**config.mk**
```make
export PLATFORM = ihp-sg13g2
export DESIGN_NAME = sw_conditioner
export DESIGN_NICKNAME = d
export VERILOG_FILES = /design/src/rtl/sw_conditioner.sv
export SDC_FILE = /design/constraint.sdc
export NUM_CORES = 1
export LEC_CHECK = 0
export BUFFER_PORTS_ARGS = -buffer_cell sg13g2_buf_2
export CORE_MARGIN = 20
export CORE_UTILIZATION = 35
export DETAILED_ROUTE_END_ITERATION = 12
export HOLD_SLACK_MARGIN = 0.05
export PLACE_DENSITY_LB_ADDON = 0.2
export REMOVE_ABC_BUFFERS = 1
export SLEW_MARGIN = 0
export SYNTH_ARGS = -nofsm -noshare
export SYNTH_HDL_FRONTEND = slang
export SYNTH_SLANG_ARGS = --single-unit
```
**constraint.sdc**
```tcl
create_clock -name i_clk -period 0.92 [get_ports i_clk]
set_input_delay 0.184 -clock i_clk [delete_from_list [all_inputs] [get_ports i_clk]]
set_output_delay 0.184 -clock i_clk [all_outputs]
set_load 0.02 [all_outputs]
```
**src/rtl/sw_conditioner.sv**
```systemverilog
// Slide-switch conditioner: per-bit synchroniser, consecutive-sample debounce, edge pulses, settle FSM.
// Latency SYNC_STAGES+DEBOUNCE_CYCLES edges from input change to o_sw; no backpressure, outputs update every cycle.
module sw_conditioner #(
    parameter int WIDTH           = 2,
    parameter int SYNC_STAGES     = 2,
    parameter int DEBOUNCE_CYCLES = 4
) (
    input  logic             i_clk,
    input  logic             i_rst,
    input  logic [WIDTH-1:0] i_sw,
    output logic [WIDTH-1:0] o_sw,
    output logic [WIDTH-1:0] o_rise,
    output logic [WIDTH-1:0] o_fall,
    output logic             o_changed,
    output logic             o_ready
);
    localparam int CNT_W    = $clog2(DEBOUNCE_CYCLES + 1);
    localparam int SETTLE   = SYNC_STAGES + DEBOUNCE_CYCLES;
    localparam int SETTLE_W = $clog2(SETTLE + 1);

    typedef enum logic {
        ST_INIT,
        ST_RUN
    } state_t;

    state_t               state;
    state_t               state_nxt;
    logic [SETTLE_W-1:0]  settle_cnt;
    logic                 settle_done;
    logic [WIDTH-1:0]     sync_q [SYNC_STAGES];
    logic [WIDTH-1:0]     ss;
    logic [CNT_W-1:0]     cnt [WIDTH];
    logic [WIDTH-1:0]     accept;

    assign ss          = sync_q[SYNC_STAGES-1];
    assign settle_done = (settle_cnt == SETTLE_W'(SETTLE - 1));
    assign o_ready     = (state == ST_RUN);

    always_ff @(posedge i_clk) begin
        if (i_rst) begin
            for (int i = 0; i < SYNC_STAGES; i++) begin
                sync_q[i] <= '0;
            end
        end else begin
            sync_q[0] <= i_sw;
            for (int i = 1; i < SYNC_STAGES; i++) begin
                sync_q[i] <= sync_q[i-1];
            end
        end
    end

    always_ff @(posedge i_clk) begin
        if (i_rst) begin
            state      <= ST_INIT;
            settle_cnt <= '0;
        end else begin
            state <= state_nxt;
            if (state == ST_INIT && !settle_done) begin
                settle_cnt <= settle_cnt + 1'b1;
            end
        end
    end

    always_comb begin
        state_nxt = state;
        case (state)
            ST_INIT: if (settle_done) state_nxt = ST_RUN;
            ST_RUN:  state_nxt = ST_RUN;
            default: state_nxt = ST_INIT;
        endcase
    end

    // A bit is accepted on the edge that would otherwise take its count to DEBOUNCE_CYCLES.
    always_comb begin
        accept = '0;
        for (int b = 0; b < WIDTH; b++) begin
            accept[b] = (state == ST_RUN) && (ss[b] != o_sw[b]) &&
                        (cnt[b] == CNT_W'(DEBOUNCE_CYCLES - 1));
        end
    end

    always_ff @(posedge i_clk) begin
        if (i_rst) begin
            o_sw      <= '0;
            o_rise    <= '0;
            o_fall    <= '0;
            o_changed <= 1'b0;
            for (int b = 0; b < WIDTH; b++) begin
                cnt[b] <= '0;
            end
        end else if (state == ST_INIT) begin
            o_sw      <= ss;
            o_rise    <= '0;
            o_fall    <= '0;
            o_changed <= 1'b0;
            for (int b = 0; b < WIDTH; b++) begin
                cnt[b] <= '0;
            end
        end else begin
            o_sw      <= o_sw ^ accept;
            o_rise    <= accept & ss;
            o_fall    <= accept & ~ss;
            o_changed <= |accept;
            for (int b = 0; b < WIDTH; b++) begin
                if (ss[b] == o_sw[b] || accept[b]) begin
                    cnt[b] <= '0;
                end else begin
                    cnt[b] <= cnt[b] + 1'b1;
                end
            end
        end
    end
endmodule
```
==> results of run 1 <==
==> worst max path at each step <==
stage                           end  depth (start not counted)
2_1_floorplan  o_rise[0]$_SDFF_PP0_                          3
3_5_place_dp   o_fall[0]$_SDFF_PP0_                          4
3_3_place_gp   o_fall[0]$_SDFF_PP0_                          4
4_1_cts                     o_ready                          2
6_report                    o_ready                          2
5_1_grt                     o_ready                          2
==> flip-flops by register name, summed over array words and instances (netlist names) <==
signal	flops
cnt	6
sync_q	4
settle_cnt	3
o_fall	2
o_rise	2
o_sw	2
o_changed	1
o_ready	1
==> cells by family (layout without fill, tap and decap cells) <==
group                     Yosys count  in the layout  share of synthesized area
AOI/OAI and AO/OA                   7              7                     0.0465
buffers and inverters               3             23                     0.0119
and+or+nand+nor                    37             37                      0.212
xor gates and xnor gates            5              5                     0.0477
other                               1             21                    0.00477
DFF                                21             21                      0.677
==> area by class of cell <==
class,count,area [um2],area share
repair buffers,13,116,0.0632
tie cells,21,152,0.0829
clock inverters,3,16.3,0.00888
clock buffers,5,45.4,0.0247
flip-flops and latches,21,1030,0.561
multi-input cells,49,466,0.254
inverters,2,10.9,0.00592
==> power breakdown <==
group          total, mW  internal (mW)  switching, mW
registers           1.27           1.25         0.0120
clock network      0.307          0.118          0.189
logic             0.0570         0.0262         0.0308
total               1.63           1.40          0.232
==> routing by layer <==
metal | wire length, um | part of all wire
Metal2 | 1080 | 0.56
Metal4 | 20 | 0.010
Metal5 | 0 | 0
Metal3 | 816 | 0.43
==> layout by cell type, fill, tap and decap left out, types with 2 or more instances in the layout <==
master	netlist	routed
tiehi	1	21
dfrbpq_1	21	20
buf_2	0	17
nor2_1	13	13
nand2_1	6	6
nor2b_1	5	5
inv_1	2	5
xnor2_1	4	4
a21oi_1	4	4
nand2b_1	3	3
nand3b_1	3	3
or3_1	3	3
or2_1	2	2
nand3_1	2	2
a21o_1	2	2
==> through the flow <==
stage                     total power, mW  hold slack (ps)
after floorplan                      1.32              237
after global placement               1.34              249
after detailed placement             1.34              249
after CTS                            1.65              119
after global routing                 1.68              118
final                                1.63              131
==> critical path, stage by stage (launching register included) <==
cell and delay (ps):
dfrbpq_2 220, buf_2 110, buf_2 110
==> synth_stat cells <==
master,instances,share of area
nor2_1,13,0.062
xor2_1,1,0.0095
a21oi_1,4,0.024
o21ai_1,1,0.0060
nand2b_1,3,0.018
inv_1,2,0.0072
nand3_1,2,0.012
tiehi,1,0.0048
nand3b_1,3,0.025
nor2b_1,5,0.030
xnor2_1,4,0.038
or3_1,3,0.025
a21o_1,2,0.017
or2_1,2,0.012
nand2_1,6,0.029
buf_1,1,0.0048
dfrbpq_1,21,0.68
==> flow_metrics.py, run 1 <==
metrics = {
    "status": {
        "status": "finished, final reports clean",
    },
    "setup_path": {
        "reg2reg_depth": 3,
        "r2r-start": "cnt[1][0]$_SDFF_PN0_",
        "startpoint": "o_ready$_SDFF_PP0_",
        "setup.worst_path.end_class": "output port",
        "worst_ep_arrival_time_ps": 630,
        "r2r_setup_slack_ps": 180,
        "critPathKind": "flop to output port",
        "timing.rr.end": "o_fall[1]$_SDFF_PP0_",
        "required_ps": 740,
        "path_max_fanout": 6,
        "start_kind": "flop",
    },
    "clock_tree": {
        "path_clk_slew_ps": 60,
        "ctsHoldBuffers": 0,
        "cts_tree": "done",
        "clkLatencyLatePin_ps": 190,
        "htree_levels": 2,
        "postCtsResizedCells": 0,
        "post-cts-setup-buffers": 0,
        "numCtsBuffers": 5,
        "cts_buffer_depth": 2,
        "root_buffer": "buf_2",
        "cts_sinks": 21,
    },
    "synthesis": {
        "synthCells": 74,
        "synth_area_per_cell_um2": 20.5,
        "yosysWarnings": 1,
        "ys_types": 17,
        "netlist_area_um2": 1520,
        "synth-seq-cells": 21,
        "yosysSeqAreaShare": 0.677,
    },
    "sta": {
        "finalCritPeriodShare": 0.882,
        "layout_setup_ws_ps": 109,
        "setup-tns-final_ps": 0,
        "worst_slew_pin_slew_ps": 142,
        "min_period_ps": 811,
        "drv_fanout": 0,
        "fmax_mhz": 1230,
        "slew_headroom": 0.943,
        "finalHoldViolations": 0,
        "rsz0062_at_grt": "no",
        "drv_slew": 0,
        "fin_worst_skew_ps": 5.90,
        "setup_viol": 0,
    },
    "placed_design": {
        "dp_cells": 106,
        "pre_cts_ws_ps": 132,
        "postPlaceCellArea_um2": 1770,
        "globalplace.congestion": 0.472,
        "place.detailed.hpwl_um": 1490,
        "portBuffers": 11,
    },
    "final_layout": {
        "fillerInstances": 250,
        "final_area_um2": 1840,
        "antennaDiodeCount": 0,
        "fin_cells": 114,
        "utilization": 0.466,
        "syn_to_final_growth_pct": 20.9,
        "layout.nets": 117,
        "drive_gt1_frac": 0.158,
    },
    "worst_hold_path": {
        "holdPathStages": 2,
        "hold_path.class": "primary input to flop",
        "hold-path-endpoint": "sync_q[0][0]$_SDFF_PP0_",
        "worstHoldStart": "i_rst",
    },
    "route": {
        "vias_per_cell": 4.39,
        "antenna_left": 0,
        "drc_errors": 0,
        "wl_per_cell_um": 16.8,
        "drt-initial-drc-count": 8,
        "wl_um": 1910,
        "firstDrtPassIters": 2,
        "vias": 500,
    },
    "floorplan": {
        "fp.dieH_um": 106,
        "die-area_um2": 11200,
        "rows": 16,
        "io_pins": 12,
        "dieWidth_um": 106,
        "initial_core_util": 0.385,
        "coreArea_um2": 3950,
        "tapCellCount": 0,
    },
    "global_routing": {
        "grt_max_degree": 9,
        "grtUsagemetal3": 0.0443,
        "grt_use_metal4": 0,
        "grt_first_pass_wirelength_um": 3110,
        "gr-total-overflow": 0,
        "gr-usage-all-layers": 0.0276,
        "antenna_found_initial": 0,
        "grt_pass1_vias": 516,
        "grt_util_metal2": 0.0692,
        "grt_busiest_layer": "Metal2",
    },
    "power_and_ir_drop": {
        "ir_drop_uv": 4160,
        "powerDensity_nw_per_um2": 887,
        "leakagePower_nw": 135,
    },
    "job": {
        "drv_cap": 0,
    },
}
(Power assumes the default switching activity.)
==> inputs of run 2 (changes only) <==
Settings changed: CORE_AREA set to 20 20 83 86, CORE_MARGIN 20 to not set, CORE_UTILIZATION 35 to not set, DIE_AREA set to 0 0 103 106, PLACE_DENSITY_LB_ADDON 0.2 to not set.
==> run 2 against run 1 <==
Effect of this change: critical path depth unchanged; clock-buffer cell count unchanged; utilization rose by 2.1 points; maximum frequency fell by 5.3%; sequential cell count is the same; critical endpoint unchanged; largest power group unchanged.
==> flow_metrics.py, run 2 (synthesis gave the netlist of run 1 again) <==
metrics = {
    "status": {
        "status": "finished, final reports clean",
    },
    "route": {
        "vias_per_cell": 4.69,
        "vias": 535,
        "drt-initial-drc-count": 31,
        "drc_errors": 0,
        "wl_per_cell_um": 17.7,
        "wl_um": 2010,
        "firstDrtPassIters": 4,
        "antenna_left": 0,
    },
    "worst_hold_path": {
        "hold_path.class": "primary input to flop",
    },
    "final_layout": {
        "top_regs": "cnt x6, sync_q x4, settle_cnt x3",
        "fin_cells": 114,
        "syn_to_final_growth_pct": 20.8,
        "layout.nets": 117,
        "regMostFlops": "cnt",
        "largest_reg_flops": 6,
        "utilization": 0.487,
        "antennaDiodeCount": 0,
        "final_cell_mix": "21 x dfrbpq_1, 21 x tiehi, 17 x buf_2",
        "drive_gt1_frac": 0.149,
    },
    "setup_path": {
        "required_ps": 740,
        "path_buf_inv": 2,
        "path_max_fanout": 6,
        "start_kind": "flop",
        "cp_slowest_cell": "dfrbpq_1",
        "cp_common_cell": "buf_2",
        "cpLargestDelayFamily": "buffers and inverters",
        "critPathKind": "flop to output port",
        "worst_ep_arrival_time_ps": 670,
        "cpPeakStageDelay_ps": 230,
        "setup.worst_path.end_class": "output port",
        "path_cells": "buf_2, buf_2",
    },
    "clock_tree": {
        "path_clk_slew_ps": 60,
        "root_buffer": "buf_2",
        "numCtsBuffers": 5,
        "post-cts-setup-buffers": 0,
        "cts_sinks": 21,
        "clkLatencyLatePin_ps": 200,
        "postCtsResizedCells": 0,
        "cts_buffer_depth": 2,
        "cts_tree": "done",
        "ctsHoldBuffers": 0,
        "htree_levels": 2,
    },
    "global_routing": {
        "grt_pass1_vias": 591,
        "antenna_found_initial": 0,
        "grt_max_degree": 9,
        "gr-total-overflow": 0,
        "gr-usage-all-layers": 0.0307,
        "grt_first_pass_wirelength_um": 3370,
    },
    "power_and_ir_drop": {
        "leakagePower_nw": 125,
        "powerDensity_nw_per_um2": 890,
        "ir_drop_uv": 5360,
    },
    "placed_design": {
        "portBuffers": 11,
        "dp_cells": 106,
        "globalplace.congestion": 0.487,
        "place.detailed.hpwl_um": 1470,
    },
    "sta": {
        "drv_fanout": 0,
        "rsz0062_at_grt": "no",
        "finalHoldViolations": 0,
        "finalCritPeriodShare": 0.931,
        "fin_worst_skew_ps": 4.31,
        "drv_slew": 0,
        "setup_viol": 0,
        "worst_slew_pin_slew_ps": 150,
        "setup-tns-final_ps": 0,
        "slew_headroom": 0.940,
        "min_period_ps": 857,
        "fmax_mhz": 1170,
    },
    "floorplan": {
        "io_pins": 12,
        "die-area_um2": 10900,
        "fp.dieH_um": 106,
        "initial_core_util": 0.403,
        "tapCellCount": 0,
        "coreArea_um2": 3770,
        "dieWidth_um": 103,
        "rows": 16,
    },
    "job": {
        "drv_cap": 0,
    },
}
==> run 2: changes by cell type in the layout (fill, tap and decap cells not counted) <==
cell	delta
dfrbpq_2	-1
dfrbpq_1	+1
==> run 2: layout make-up <==
| type | instances | area [um2] |
|---|---|---|
| clock buffer | 5 | 45.4 |
| tie | 21 | 152 |
| sequential | 21 | 1030 |
| timing repair buffer | 13 | 116 |
| clock inverter | 3 | 16.3 |
| fill | 233 | 1940 |
| inverter | 2 | 10.9 |
| multi-input combinational | 49 | 466 |
==> run 2: metrics by stage <==
| step | hold slack, ps | instance area, um2 | total power, mW | setup WS [ps] |
|---|---|---|---|---|
| after floorplan | 237 | 1660 | 1.32 | 165 |
| after global placement | 248 | 1770 | 1.34 | 158 |
| after detailed placement | 250 | 1770 | 1.34 | 151 |
| after CTS | 116 | 1830 | 1.64 | 16.6 |
| after global routing | 98.1 | 1840 | 1.69 | 2.52 |
| final | 117 | 1840 | 1.63 | 63.2 |
==> run 2: final timing paths <==
check	cells past startpoint	to	slack [ps]	from
worst max-delay path	2	o_ready	60	o_ready$_SDFF_PP0_
worst min-delay path	2	sync_q[0][1]$_SDFF_PP0_	120	i_rst
worst max register to register	3	o_rise[1]$_SDFF_PP0_	160	cnt[1][0]$_SDFF_PN0_
worst min register to register	1	sync_q[0][2]$_SDFF_PP0_	270	sync_q[0][0]$_SDFF_PP0_
==> run 2: routing by layer <==
layer   vias to the layer above  routed length (um)  track usage
Metal1                      310                   -            -
Metal2                      223                1080       0.0805
Metal3                        2                 913       0.0474
Metal4                        0                  20            0
Metal5                        -                   0            0
==> run 2: power by group <==
group / switching [mW] / internal [mW] / total [mW]
Combinational: 0.0310 / 0.0262 / 0.0572
Clock: 0.194 / 0.118 / 0.312
Sequential: 0.0117 / 1.25 / 1.26
Total: 0.236 / 1.40 / 1.63
==> run 2: worst register-to-register path: stages (launching register included) <==
cell and delay [ps]:
dfrbpq_1 230, nand3b_1 160, or3_1 200, nor2_1 60
==> inputs of run 3 (changes only) <==
Settings changed: ABC_AREA set to 1.
==> run 3 against run 2 <==
Effect of this change: clock skew is 3.0 ps lower; sequential share of layout area shrank 0.98 points; setup slack gained 30 ps; sequential power about the same; utilization increased by 0.87 points; register-to-register slack got worse by 70 ps.
==> flow_metrics.py, run 3 <==
metrics = {
    "route": {
        "vias_per_cell": 4.70,
        "firstDrtPassIters": 4,
        "dr_wl_metal3_um": 952,
        "drt-initial-drc-count": 43,
        "wl_per_cell_um": 17.3,
        "wl_um": 2160,
        "antenna_left": 0,
        "drc_errors": 0,
        "vias": 588,
        "metal4RoutedLength_um": 23,
        "metal2_length_um": 1180,
    },
    "power_and_ir_drop": {
        "internal_power_mw": 1.39,
        "switching_share": 0.145,
        "pwr-share-comb": 0.035,
        "powerDensity_nw_per_um2": 873,
        "p_switching_uw": 237,
        "p_seq_frac": 0.776,
        "clkPwrFrac": 0.189,
        "leakagePower_nw": 122,
        "ir_drop_uv": 4510,
    },
    "sta": {
        "min_period_ps": 827,
        "finalCritPeriodShare": 0.899,
        "drv_fanout": 0,
        "finalHoldViolations": 0,
        "drv_slew": 0,
        "worst_slew_pin_slew_ps": 169,
        "fmax_mhz": 1210,
        "holdWs_ps": 135,
        "setup-tns-final_ps": 0,
        "fin_worst_skew_ps": 1.35,
        "slew_headroom": 0.933,
        "setup_viol": 0,
        "rsz0062_at_grt": "no",
    },
    "synthesis": {
        "yosys.area.top_type": "dfrbpq_1",
        "synth_area_per_cell_um2": 18.2,
        "synth_top_area_frac": 0.659,
        "netlist_area_um2": 1560,
        "yosysWarnings": 1,
        "synthCells": 86,
        "yosysSeqAreaShare": 0.659,
        "synth.most_common_cell": "dfrbpq_1",
        "ys.flop_type": "dfrbpq_1",
        "ys_types": 18,
        "synth-seq-cells": 21,
        "synth_area_leaders": "dfrbpq_1 66%, nor2_1 6.0%, nand2_1 5.1%, nor2b_1 4.6%, nand3_1 3.5%",
        "yosys-top-cells-count": "21 x dfrbpq_1, 13 x nor2_1, 11 x nand2_1",
    },
    "clock_tree": {
        "cts_buffer_depth": 2,
        "htree_levels": 2,
        "post-cts-setup-buffers": 0,
        "ctsHoldBuffers": 0,
        "root_buffer": "buf_2",
        "path_clk_slew_ps": 60,
        "numCtsBuffers": 5,
        "cts_sinks": 21,
        "postCtsResizedCells": 0,
        "cts_tree": "done",
        "clkLatencyLatePin_ps": 190,
    },
    "floorplan": {
        "rows": 16,
        "fp.dieH_um": 106,
        "initial_core_util": 0.414,
        "tapCellCount": 0,
        "die-area_um2": 10900,
        "io_pins": 12,
        "dieWidth_um": 103,
        "coreArea_um2": 3770,
    },
    "setup_path": {
        "cp_slowest_cell": "dfrbpq_1",
        "path_max_fanout": 7,
        "r2r_setup_slack_ps": 90,
        "start_kind": "flop",
        "required_ps": 980,
        "path_cells": "inv_4, nor2_2, nand3_1, nor3_1",
        "worst_ep_arrival_time_ps": 890,
        "cpPeakStageDelay_ps": 290,
        "setup.worst_path.end_class": "flop",
        "critPathKind": "flop to flop",
    },
    "final_layout": {
        "multi_input_area_um2": 464,
        "fillerInstances": 240,
        "seq_area_um2": 1030,
        "antennaDiodeCount": 0,
        "syn_to_final_growth_pct": 19.6,
        "layout.nets": 128,
        "regMostFlops": "cnt",
        "final_cell_mix": "21 x dfrbpq_1, 21 x tiehi, 16 x buf_2",
        "drive_gt1_frac": 0.168,
        "utilization": 0.495,
        "top_regs": "cnt x6, sync_q x4, settle_cnt x3",
        "largest_reg_flops": 6,
        "fin_cells": 125,
    },
    "global_routing": {
        "grt_max_degree": 9,
        "grt_pass1_vias": 599,
        "gr-usage-all-layers": 0.0323,
        "grt_first_pass_wirelength_um": 3560,
        "gr-total-overflow": 0,
        "antenna_found_initial": 0,
    },
    "job": {
        "drv_cap": 0,
    },
    "worst_hold_path": {
        "hold_path.class": "primary input to flop",
    },
    "placed_design": {
        "place.detailed.hpwl_um": 1650,
        "portBuffers": 11,
        "globalplace.congestion": 0.492,
        "dp_cells": 117,
    },
    "status": {
        "status": "finished, final reports clean",
    },
}
run 3: changes by cell type after synthesis, moves of 2 or more:
cell	before	now
inv_1	2	8
nand2_1	6	11
nor3_1	0	5
nand3_1	2	6
nand3b_1	3	0
nor2b_1	5	8
or3_1	3	0
xnor2_1	4	1
a21o_1	2	0
a21oi_1	4	2
or2_1	2	0
run 3: metrics by stage:
stage / instance area, um2 / power, mW / setup WS (ps)
global placement: 1810 / 1.34 / 116
finish: 1870 / 1.63 / 92.9
detailed placement: 1810 / 1.34 / 96.8
CTS: 1870 / 1.65 / 74.1
global route: 1870 / 1.69 / 2.21
floorplan: 1710 / 1.32 / 161
run 3: cells by family (layout without fill, tap and decap cells):
group	Yosys count	after routing	synth area share
other cells	1	21	0.00465
flops	21	21	0.659
xor+xnor	1	1	0.00929
compound gates	4	4	0.0232
simple gates	49	49	0.265
buf+inv	10	29	0.0395
run 3: power by group through the flow:
stage | sequential [mW] | clock, mW | combinational [mW]
global placement | 1.29 | 0 | 0.0528
detailed placement | 1.29 | 0 | 0.0552
CTS | 1.26 | 0.327 | 0.0558
finish | 1.27 | 0.309 | 0.0566
floorplan | 1.29 | 0 | 0.0367
global route | 1.26 | 0.365 | 0.0648
run 3: final cells by class:
class                      instances  area share
clock buffer                       5      0.0243
clock inverter                     3     0.00874
inverter                          10      0.0330
multi-input combinational         54       0.249
sequential                        21       0.550
tie                               21      0.0816
timing repair buffer              11      0.0534
run 3: per-layer routing:
layer   share of wire  GRT usage  vias up
Metal1              -          -      341
Metal4          0.011          0        0
Metal5              0          0        -
Metal2           0.55     0.0887      241
Metal3           0.44     0.0467        6
run 3: worst max-delay path, delay by kind of cell (launching register included):
| kind | cells | cell delay [ps] |
|---|---|---|
| buffers and inverters | 1 | 60 |
| flip-flops | 1 | 290 |
| AND/OR/NAND/NOR | 3 | 350 |
run 3: path summary, 6_finish.rpt:
path                                              start                      end  cells past startpoint
worst max-delay path                 o_ready$_SDFF_PP0_     cnt[1][1]$_SDFF_PN0_                      4
worst min-delay path                            i_sw[1]  sync_q[0][1]$_SDFF_PP0_                      2
worst max register to register       o_ready$_SDFF_PP0_     cnt[1][1]$_SDFF_PN0_                      4
worst min register to register  sync_q[0][1]$_SDFF_PP0_  sync_q[0][3]$_SDFF_PP0_                      1
